$ cat src/rtl/jogo_pkg.sv
// Shared definitions for the game controller: default board/map/shot limits,
// the FSM state encoding and a wrap-around increment helper.
package jogo_pkg;

  localparam int unsigned NUM_COLUNAS_DEF = 5;
  localparam int unsigned NUM_LINHAS_DEF  = 5;
  localparam int unsigned NUM_MAPAS_DEF   = 4;
  localparam int unsigned MAX_TIROS_DEF   = 10;

  // One-hot so each mode flag is a single register bit.
  typedef enum logic [2:0] {
    StDesligado  = 3'b001,
    StPreparacao = 3'b010,
    StAtaque     = 3'b100
  } estado_t;

  // Increment a 3-bit index, returning to 0 after the last legal value.
  function automatic logic [2:0] incr_wrap(input logic [2:0] valor, input logic [2:0] ultimo);
    return (valor == ultimo) ? 3'd0 : valor + 3'd1;
  endfunction

endpackage

$ cat src/rtl/controle_jogo_if.sv
// Player-side bundle of the game controller.
//   inputs : chave_liga, btn_confirma, btn_coluna, btn_linha (asynchronous levels)
//   outputs: ATAQUE/PREPARACAO/DESLIGADO mode flags, coordColuna, coordLinha, mapa,
//            disparo strobe, tiros_restantes, fim_jogo
// master = the player/panel side, slave = the controller.
interface controle_jogo_if;

  logic       chave_liga;
  logic       btn_confirma;
  logic       btn_coluna;
  logic       btn_linha;
  logic       ATAQUE;
  logic       PREPARACAO;
  logic       DESLIGADO;
  logic [2:0] coordColuna;
  logic [2:0] coordLinha;
  logic [2:0] mapa;
  logic       disparo;
  logic [3:0] tiros_restantes;
  logic       fim_jogo;

  modport master (
    output chave_liga, btn_confirma, btn_coluna, btn_linha,
    input  ATAQUE, PREPARACAO, DESLIGADO, coordColuna, coordLinha, mapa,
    input  disparo, tiros_restantes, fim_jogo
  );

  modport slave (
    input  chave_liga, btn_confirma, btn_coluna, btn_linha,
    output ATAQUE, PREPARACAO, DESLIGADO, coordColuna, coordLinha, mapa,
    output disparo, tiros_restantes, fim_jogo
  );

endinterface

$ cat src/rtl/detector_borda.sv
// Two-flop synchronizer followed by a rising-edge detector for one button.
//   i_clk, i_rst_n : clock and asynchronous active-low reset
//   i_btn          : asynchronous button level
//   o_pulso        : one-cycle pulse on each synchronized 0->1 transition
module detector_borda (
  input  logic i_clk,
  input  logic i_rst_n,
  input  logic i_btn,
  output logic o_pulso
);

  logic r_sinc1;
  logic r_sinc2;
  logic r_anterior;

  always_ff @(posedge i_clk or negedge i_rst_n) begin
    if (!i_rst_n) begin
      r_sinc1    <= 1'b0;
      r_sinc2    <= 1'b0;
      r_anterior <= 1'b0;
    end else begin
      r_sinc1    <= i_btn;
      r_sinc2    <= r_sinc1;
      r_anterior <= r_sinc2;
    end
  end

  assign o_pulso = r_sinc2 & ~r_anterior;

endmodule

$ cat src/rtl/controle_jogo.sv
// Game controller: power / map selection / attack FSM for a grid shooting game.
//   clock, reset_n : clock and asynchronous active-low reset
//   bus (slave)    : switch and button inputs, mode flags, target coordinate,
//                    selected map, fire strobe, remaining shots and game-over flag
// All outputs come straight from registers.
module controle_jogo
  import jogo_pkg::*;
#(
  parameter int unsigned NUM_COLUNAS = NUM_COLUNAS_DEF,
  parameter int unsigned NUM_LINHAS  = NUM_LINHAS_DEF,
  parameter int unsigned NUM_MAPAS   = NUM_MAPAS_DEF,
  parameter int unsigned MAX_TIROS   = MAX_TIROS_DEF
) (
  input  logic            clock,
  input  logic            reset_n,
  controle_jogo_if.slave  bus
);

  localparam logic [2:0] UltColuna = 3'(NUM_COLUNAS - 1);
  localparam logic [2:0] UltLinha  = 3'(NUM_LINHAS - 1);
  localparam logic [2:0] UltMapa   = 3'(NUM_MAPAS - 1);
  localparam logic [3:0] TirosIni  = 4'(MAX_TIROS);

  logic    r_chave_s1;
  logic    r_chave_s2;
  logic    w_p_confirma;
  logic    w_p_coluna;
  logic    w_p_linha;

  estado_t    r_estado;
  logic [2:0] r_coluna;
  logic [2:0] r_linha;
  logic [2:0] r_mapa;
  logic       r_disparo;
  logic [3:0] r_tiros;
  logic       r_fim;

  // The power switch is a level, so it only needs synchronizing.
  always_ff @(posedge clock or negedge reset_n) begin
    if (!reset_n) begin
      r_chave_s1 <= 1'b0;
      r_chave_s2 <= 1'b0;
    end else begin
      r_chave_s1 <= bus.chave_liga;
      r_chave_s2 <= r_chave_s1;
    end
  end

  detector_borda u_borda_confirma (
    .i_clk   (clock),
    .i_rst_n (reset_n),
    .i_btn   (bus.btn_confirma),
    .o_pulso (w_p_confirma)
  );

  detector_borda u_borda_coluna (
    .i_clk   (clock),
    .i_rst_n (reset_n),
    .i_btn   (bus.btn_coluna),
    .o_pulso (w_p_coluna)
  );

  detector_borda u_borda_linha (
    .i_clk   (clock),
    .i_rst_n (reset_n),
    .i_btn   (bus.btn_linha),
    .o_pulso (w_p_linha)
  );

  always_ff @(posedge clock or negedge reset_n) begin
    if (!reset_n) begin
      r_estado  <= StDesligado;
      r_coluna  <= 3'd0;
      r_linha   <= 3'd0;
      r_mapa    <= 3'd0;
      r_disparo <= 1'b0;
      r_tiros   <= 4'd0;
      r_fim     <= 1'b0;
    end else begin
      r_disparo <= 1'b0;
      // Switching off overrides every button pulse.
      if (!r_chave_s2) begin
        r_estado <= StDesligado;
        r_coluna <= 3'd0;
        r_linha  <= 3'd0;
        r_mapa   <= 3'd0;
        r_tiros  <= 4'd0;
        r_fim    <= 1'b0;
      end else begin
        unique case (r_estado)
          StDesligado: r_estado <= StPreparacao;
          StPreparacao: begin
            if (w_p_confirma) begin
              r_estado <= StAtaque;
              r_tiros  <= TirosIni;
              r_coluna <= 3'd0;
              r_linha  <= 3'd0;
              r_fim    <= 1'b0;
            end else if (w_p_coluna) begin
              r_mapa <= incr_wrap(r_mapa, UltMapa);
            end
          end
          StAtaque: begin
            // A confirm pulse swallows any coordinate pulse in the same cycle.
            if (w_p_confirma) begin
              if (r_tiros != 4'd0) begin
                r_disparo <= 1'b1;
                r_tiros   <= r_tiros - 4'd1;
                r_fim     <= (r_tiros == 4'd1);
              end
            end else begin
              if (w_p_coluna) r_coluna <= incr_wrap(r_coluna, UltColuna);
              if (w_p_linha)  r_linha  <= incr_wrap(r_linha, UltLinha);
            end
          end
          default: r_estado <= StDesligado;
        endcase
      end
    end
  end

  assign bus.DESLIGADO       = (r_estado == StDesligado);
  assign bus.PREPARACAO      = (r_estado == StPreparacao);
  assign bus.ATAQUE          = (r_estado == StAtaque);
  assign bus.coordColuna     = r_coluna;
  assign bus.coordLinha      = r_linha;
  assign bus.mapa            = r_mapa;
  assign bus.disparo         = r_disparo;
  assign bus.tiros_restantes = r_tiros;
  assign bus.fim_jogo        = r_fim;

endmodule

$ cat src/flat_wrapper.sv
// flat-port wrapper written by rule: the top's interface ports become plain ports
module controle_jogo_flat import jogo_pkg::*;
#(
  parameter int unsigned NUM_COLUNAS = NUM_COLUNAS_DEF,
  parameter int unsigned NUM_LINHAS  = NUM_LINHAS_DEF,
  parameter int unsigned NUM_MAPAS   = NUM_MAPAS_DEF,
  parameter int unsigned MAX_TIROS   = MAX_TIROS_DEF
)
  (clock, reset_n, bus_chave_liga, bus_btn_confirma, bus_btn_coluna, bus_btn_linha, bus_ATAQUE, bus_PREPARACAO, bus_DESLIGADO, bus_coordColuna, bus_coordLinha, bus_mapa, bus_disparo, bus_tiros_restantes, bus_fim_jogo);
  controle_jogo_if bus_i ();
  input  logic clock;
  input  logic reset_n;
  input wire logic [$bits(bus_i.chave_liga)-1:0] bus_chave_liga;
  input wire logic [$bits(bus_i.btn_confirma)-1:0] bus_btn_confirma;
  input wire logic [$bits(bus_i.btn_coluna)-1:0] bus_btn_coluna;
  input wire logic [$bits(bus_i.btn_linha)-1:0] bus_btn_linha;
  output wire logic [$bits(bus_i.ATAQUE)-1:0] bus_ATAQUE;
  output wire logic [$bits(bus_i.PREPARACAO)-1:0] bus_PREPARACAO;
  output wire logic [$bits(bus_i.DESLIGADO)-1:0] bus_DESLIGADO;
  output wire logic [$bits(bus_i.coordColuna)-1:0] bus_coordColuna;
  output wire logic [$bits(bus_i.coordLinha)-1:0] bus_coordLinha;
  output wire logic [$bits(bus_i.mapa)-1:0] bus_mapa;
  output wire logic [$bits(bus_i.disparo)-1:0] bus_disparo;
  output wire logic [$bits(bus_i.tiros_restantes)-1:0] bus_tiros_restantes;
  output wire logic [$bits(bus_i.fim_jogo)-1:0] bus_fim_jogo;
  assign bus_i.chave_liga = bus_chave_liga;
  assign bus_i.btn_confirma = bus_btn_confirma;
  assign bus_i.btn_coluna = bus_btn_coluna;
  assign bus_i.btn_linha = bus_btn_linha;
  assign bus_ATAQUE = bus_i.ATAQUE;
  assign bus_PREPARACAO = bus_i.PREPARACAO;
  assign bus_DESLIGADO = bus_i.DESLIGADO;
  assign bus_coordColuna = bus_i.coordColuna;
  assign bus_coordLinha = bus_i.coordLinha;
  assign bus_mapa = bus_i.mapa;
  assign bus_disparo = bus_i.disparo;
  assign bus_tiros_restantes = bus_i.tiros_restantes;
  assign bus_fim_jogo = bus_i.fim_jogo;
  controle_jogo #(.NUM_COLUNAS(NUM_COLUNAS), .NUM_LINHAS(NUM_LINHAS), .NUM_MAPAS(NUM_MAPAS), .MAX_TIROS(MAX_TIROS)) u_core (.clock(clock), .reset_n(reset_n), .bus(bus_i));
endmodule
$ cat config.mk
export PLATFORM = asap7
export DESIGN_NAME = controle_jogo_flat
export DESIGN_NICKNAME = d
export VERILOG_FILES = /design/src/rtl/jogo_pkg.sv /design/src/rtl/controle_jogo_if.sv /design/src/rtl/detector_borda.sv /design/src/rtl/controle_jogo.sv /design/src/flat_wrapper.sv
export SDC_FILE = /design/constraint.sdc
export NUM_CORES = 1
export LEC_CHECK = 0
export ABC_CLOCK_PERIOD_IN_PS = 390
export BUFFER_PORTS_ARGS = -buffer_cell BUFx4_ASAP7_75t_R
export CORE_MARGIN = 1
export CORE_UTILIZATION = 45
export CORNER = WC
export DETAILED_ROUTE_END_ITERATION = 8
export HOLD_SLACK_MARGIN = 10.0
export PLACE_DENSITY = 0.69
export SYNTH_ARGS = -nofsm -noshare
export SYNTH_HDL_FRONTEND = slang
export SYNTH_SLANG_ARGS = --single-unit
$ cat constraint.sdc
# times in ps, capacitances in fF
create_clock -name clock -period 390 [get_ports clock]
set_input_delay 78 -clock clock [delete_from_list [all_inputs] [get_ports clock]]
set_output_delay 78 -clock clock [all_outputs]
set_load 10 [all_outputs]
==> flow_summary.yaml, run 1 <==
synthesis:
  synthArstFlopShare_pct: 100
  synth_area_um2: 20.2
  syn-instance-count: 135
  ys_ff_latch: 29
  synth_top_area_cell: "DFFASRHQNx1"
  synth_cell_types: 26
  yosysMostFrequentCell: "DFFASRHQNx1"
  synthFlopType: "DFFASRHQNx1"
  syn_avg_cell_area_um2: 0.150
  ys_top_cells_by_count: "29 x DFFASRHQNx1, 24 x INVx1, 12 x AO21x1, 10 x AND3x1, 8 x OA21x2"
  synthTopCellsByArea: "DFFASRHQNx1 54%, AO21x1 5.2%, INVx1 5.2%, AND3x1 4.3%, OA21x2 4.0%"
  synth_top_area_share_pct: 54.4
  yosys_warnings: 1
  seq_area_frac_synth_pct: 54.4
drt:
  drc: 0
  vias_per_cell: 5.58
  routedWlPerCell_um: 1.41
  drt_iter0_drc: 47
  dr_total_vias: 1491
  route.antenna.remaining_nets: 0
  drt_first_pass_iters: 2
  routed_wl_um: 377
cells_and_area:
  area_delta_synth_final_pct: 42.4
  layout-drive-gt1-share_pct: 42.9
  post-route-util_pct: 66.9
  nNetsFinal: 225
  diodes: 0
  stdcell_count: 267
critical_path:
  ff2ff_path_depth: 6
  worstSetupPathType: "reg -> reg"
  crit_chain: "BUFx3 -> OR5x2 -> NAND3x2 -> BUFx6f -> AOI21x1 -> OR3x1"
  cp-end-kind: "flip-flop"
  worst_path_dominant_cell_family: "simple AND/OR/NAND/NOR gates"
  cp_max_fo: 6
  worst_ep_required_time_ps: 457
  cp-start-kind: "flip-flop"
  r2r_end: "u_core.bus.coordColuna[2]$_DFFE_PN0P_"
  cpMaxStageDelayCell: "DFFASRHQNx1"
  startpoint: "u_core.r_estado[1]$_DFFE_PN0P_"
  cp_num_buf_inv: 2
  worst-path-stages: 6
  reg2reg_slack_ps: -14
  max_stage_delay_ps: 126
  cp_data_arrival_time_ps: 471
  timing.rr.start: "u_core.r_estado[1]$_DFFE_PN0P_"
  endpoint: "u_core.bus.coordColuna[2]$_DFFE_PN0P_"
sta:
  hold_viol: 0
  max_freq_mhz: 2480
  tightest_slew_ps: 107
  fin_crit_ps: 404
  period_share_pct: 103
  skew_ps: 6.33
  maxSlewViolCount: 0
  setup_tns_ps: -50.6
  slew_headroom_pct: 66.7
  setup_viol: 7
  worst_slack_ps: -13.5
  grt_setup_unrepaired: "yes"
pwr:
  power_density_nw_per_um2: 5200
  pwr-share-seq_pct: 36.2
  p_int_mw: 0.0968
  switching_share_pct: 35.0
  power.switching_mw: 0.0524
  pwr-share-clk_pct: 26.8
  max-vdd-ir-drop_v: 0.00127
  combPwrFrac_pct: 37.0
  p_leak_nw: 365
floorplanning:
  fp.dieH_um: 8.70
  pin_count: 24
  row_count: 24
  dieArea_um2: 75.7
  die-width_um: 8.70
  start_util_pct: 47.0
  core_um2: 43.0
clock_tree:
  cts_tree: "built"
  cts_buffer_depth: 2
  numCtsBuffers: 5
  clk_latency_ps: 72
  h-tree-depth: 2
  cts.sinks: 29
  cts_root_buffer: "BUFx2"
  clk_pin_slew_ps: 41
global_routing:
  grt_first_pass_wirelength_um: 621
  grt_pass1_vias: 1386
  grt_max_degree: 30
  grt_usage_pct: 6.52
  grt_overflow: 0
outcome:
  failed_checks: "setup timing"
  status: "finished with violations"
place:
  dp_slack_ps: 8.20
  place.gp.congestion: 0.526
  post-place-cells: 236
  hpwl_um: 266
  port_buffers: 23
min_path:
  min_path_type: "in -> async"
flow_run:
  drv_cap: 0
==> final cells by class <==
class | instances | area (um2)
Fill cell | 230 | 14.2
Clock buffer | 7 | 0.612
Tie cell | 29 | 1.27
Multi-Input combinational cell | 72 | 7.81
Inverter | 28 | 1.33
Timing Repair Buffer | 54 | 5.38
Tap cell | 48 | 1.40
Sequential cell | 29 | 11.0
==> power by group through the flow <==
stage	clock [mW]	sequential [mW]	combinational, mW
detailed placement	0	0.0563	0.0384
finish	0.0401	0.0542	0.0553
floorplan	0	0.0566	0.0286
global placement	0	0.0561	0.0379
CTS	0.0408	0.0539	0.0500
global route	0.0429	0.0544	0.0573
==> routing by layer <==
metal,wire (um),vias to the layer above,global-route usage (%)
M5,12,0,2.66
M7,0,-,0
M1,-,581,-
M2,132,839,12.8
M6,0,0,0
M4,26,16,3.03
M3,205,55,13.3
==> worst min path at each step <==
stage,start,to,slack (ps),cells after the start
6_report,reset_n,u_core.bus.coordColuna[1]$_DFFE_PN0P_,15,1
5_1_grt,reset_n,u_core.bus.disparo$_DFF_PN0_,12,1
4_1_cts,bus_btn_confirma,u_core.u_borda_confirma.r_sinc1$_DFF_PN0_,11,1
3_5_place_dp,u_core.u_borda_linha.r_sinc1$_DFF_PN0_,u_core.u_borda_linha.r_sinc2$_DFF_PN0_,68,1
3_3_place_gp,u_core.u_borda_coluna.r_sinc1$_DFF_PN0_,u_core.u_borda_coluna.r_sinc2$_DFF_PN0_,68,1
2_1_floorplan,reset_n,u_core.r_estado[0]$_DFFE_PN1P_,35,0
==> flip-flops by register name (all words and copies together), names as in the netlist, 3 cells and up <==
register,cells
u_core.r_estado,3
u_core.bus.tiros_restantes,4
u_core.bus.mapa,3
u_core.bus.coordColuna,3
u_core.bus.coordLinha,3
==> layout by cell type (no fill, tap or decap), types with 4 or more instances in the layout <==
| cell type | count |
|---|---|
| OR3x1 | 4 |
| DFFASRHQNx1 | 29 |
| BUFx3 | 6 |
| BUFx4 | 18 |
| OA21x2 | 8 |
| AOI21x1 | 5 |
| AND3x1 | 8 |
| INVx2 | 4 |
| BUFx2 | 29 |
| INVx1 | 23 |
| NAND2x1 | 4 |
| TIEHIx1 | 29 |
| AO21x1 | 12 |
| OA211x2 | 6 |
| OR2x2 | 4 |
==> logic make-up (layout without fill, tap and decap cells) <==
family | after synthesis | count (layout) | synth area share (%)
AO/OA/AOI/OAI | 32 | 32 | 16.1
XOR/XNOR | 2 | 2 | 1.59
buffers and inverters | 33 | 89 | 8.94
flip-flops | 29 | 29 | 54.4
other | 1 | 29 | 0.216
AND/OR/NAND/NOR | 38 | 38 | 18.7
==> repair_timing <==
action | 4_1_cts | 5_1_grt
resized for setup | 20 | 6
setup endpoints to repair | 4 | 18
endpoints found under the hold margin | 0 | 4
setup buffers | 10 | 10
pin swaps | 8 | 4
hold buffers | 0 | 4
cloned | 0 | 0
==> per-stage QoR <==
stage / instance area (um2) / hold slack [ps] / power (mW)
floorplan: 21.5 / 35.2 / 0.0852
global placement: 25.3 / 67.8 / 0.0940
detailed placement: 25.3 / 68.4 / 0.0947
CTS: 27.5 / 10.5 / 0.145
global route: 28.8 / 12.4 / 0.155
finish: 28.8 / 14.9 / 0.150
==> worst register-to-register path: stages, from the launching register on <==
cell and delay [ps]:
DFFASRHQNx1 126, BUFx3 47, OR5x2 94, NAND3x2 34
BUFx6f 35, AOI21x1 16, OR3x1 48
(Power assumes the default switching activity.)
==> run 2, diff against run 1 <==
CORE_MARGIN = 3   (was 1)
==> flow_summary.yaml, run 2 (synthesis results as in run 1) <==
outcome:
  status: "finished with violations"
  failed_checks: "setup timing"
sta:
  tightest_slew_ps: 105
  slew_headroom_pct: 67.1
  setup_viol: 4
  max_freq_mhz: 2490
  grt_setup_unrepaired: "yes"
  fin_crit_ps: 402
  hold_viol: 0
  maxSlewViolCount: 0
  skew_ps: 7.39
  period_share_pct: 103
  setup_tns_ps: -17.0
  worst_slack_ps: -11.6
cells_and_area:
  area_delta_synth_final_pct: 39.4
  diodes: 0
  layout-drive-gt1-share_pct: 43.0
  nNetsFinal: 219
  final_cell_mix: "29 x DFFASRHQNx1, 29 x TIEHIx1, 25 x BUFx2"
  largest_reg_flops: 4
clock_tree:
  clk_latency_ps: 75
  numCtsBuffers: 5
  cts_buffer_depth: 2
  clk_pin_slew_ps: 46
  cts_root_buffer: "BUFx2"
  h-tree-depth: 2
  cts_tree: "built"
  cts.sinks: 29
drt:
  drt_iter0_drc: 68
  vias_per_cell: 5.68
  m4WireLength_um: 50
  wirelength_m2_um: 143
  wl_m3_um: 214
  drt_first_pass_iters: 2
  routedWlPerCell_um: 1.61
  dr_total_vias: 1477
  route.antenna.remaining_nets: 0
  drc: 0
  routed_wl_um: 419
critical_path:
  cp_data_arrival_time_ps: 324
  worst_ep_required_time_ps: 312
  worstSetupPathType: "reg -> out"
  startpoint: "u_core.r_estado[0]$_DFFE_PN1P_"
  cp-start-kind: "flip-flop"
  cp_max_fo: 2
  timing.rr.start: "u_core.r_estado[0]$_DFFE_PN1P_"
  cp-end-kind: "primary output"
min_path:
  min_path_type: "in -> reg"
  worstHoldStart: "bus_btn_linha"
place:
  port_buffers: 23
  place.gp.congestion: 0.510
  dp_slack_ps: 6.75
  hpwl_um: 319
global_routing:
  use_m4_pct: 1.92
  m3_usage_pct: 6.50
  grt_max_degree: 30
  grt_overflow: 0
  grt_usage_pct: 3.24
  use_m2_pct: 6.45
  grt_pass1_vias: 1400
  grt_first_pass_wirelength_um: 686
  grt_busiest_layer: "M3"
pwr:
  pwr-share-clk_pct: 28.5
  power.switching_mw: 0.0551
  pwr-share-seq_pct: 35.4
  p_leak_nw: 347
  max-vdd-ir-drop_v: 0.00178
  switching_share_pct: 36.3
  combPwrFrac_pct: 36.0
  power_density_nw_per_um2: 5380
  p_int_mw: 0.0961
flow_run:
  drv_cap: 0
floorplanning:
  start_util_pct: 49.0
  core_um2: 41.2
  pin_count: 24
  dieArea_um2: 161
  fp.dieH_um: 12.7
  row_count: 23
  die-width_um: 12.7
run 2: changes by cell type in the layout (fill, tap and decap cells not counted), sizes merged:
cell,before,now
BUF,61,54
INV,28,30
run 2: critical path: stages (launching register included):
cell,delay [ps]
DFFASRHQNx1,102
BUFx3,37
NAND2x1,22
OR2x6,41
INVx3,13
BUFx6f,33
run 2: final cells by class:
cell class,count,area (um2)
clock buffer,6,0.539
clock inverter,2,0.160
fill,233,13.1
inverter,28,1.37
multi-input combinational,72,7.76
sequential,29,11.0
tap,46,1.34
tie,29,1.27
timing repair buffer,48,4.75
run 2: routing by layer:
| layer | share of wire [%] | vias up |
|---|---|---|
| M7 | 0 | - |
| M6 | 0 | 0 |
| M5 | 2.4 | 0 |
| M4 | 12 | 18 |
| M3 | 51 | 83 |
| M2 | 34 | 806 |
| M1 | - | 570 |
run 2: through the flow:
| stage | power (mW) | area (um2) | util [%] | hold slack, ps | cells |
|---|---|---|---|---|---|
| global route | 0.158 | 28.2 | 68.3 | 24.9 | 260 |
| detailed placement | 0.0959 | 25.2 | 61.1 | 68.5 | 234 |
| global placement | 0.0951 | 25.2 | 61.1 | 67.4 | 234 |
| floorplan | 0.0852 | 21.5 | - | 35.2 | 163 |
| finish | 0.152 | 28.2 | 68.3 | 32.9 | 260 |
| CTS | 0.152 | 27.6 | 66.9 | 12.2 | 254 |
run 2: worst paths after layout:
| path | to | depth (start not counted) | slack [ps] |
|---|---|---|---|
| max reg2reg | u_core.bus.tiros_restantes[0]$_DFFE_PN0P_ | 7 | -2 |
| min reg2reg | u_core.u_borda_coluna.r_sinc2$_DFF_PN0_ | 1 | 67 |
| min in group asynchronous | u_core.bus.coordColuna[2]$_DFFE_PN0P_ | 2 | 34 |
| max in group asynchronous | u_core.r_estado[0]$_DFFE_PN1P_ | 2 | 285 |
| min | u_core.u_borda_linha.r_sinc1$_DFF_PN0_ | 2 | 33 |
| max | bus_ATAQUE | 5 | -12 |
run 2: power by group through the flow:
stage	logic (mW)	clock network, mW	registers (mW)
floorplan	0.0286	0	0.0566
global placement	0.0393	0	0.0557
detailed placement	0.0400	0	0.0560
CTS	0.0536	0.0443	0.0537
global route	0.0571	0.0472	0.0540
finish	0.0546	0.0433	0.0537
run 2: what timing repair did:
action / CTS / global route
hold endpoints to repair: 4 / 12
hold buffers: 4 / 1
setup buffers: 8 / 5
pin swaps: 6 / 2
setup endpoints to repair: 3 / 17
resized for setup: 18 / 8
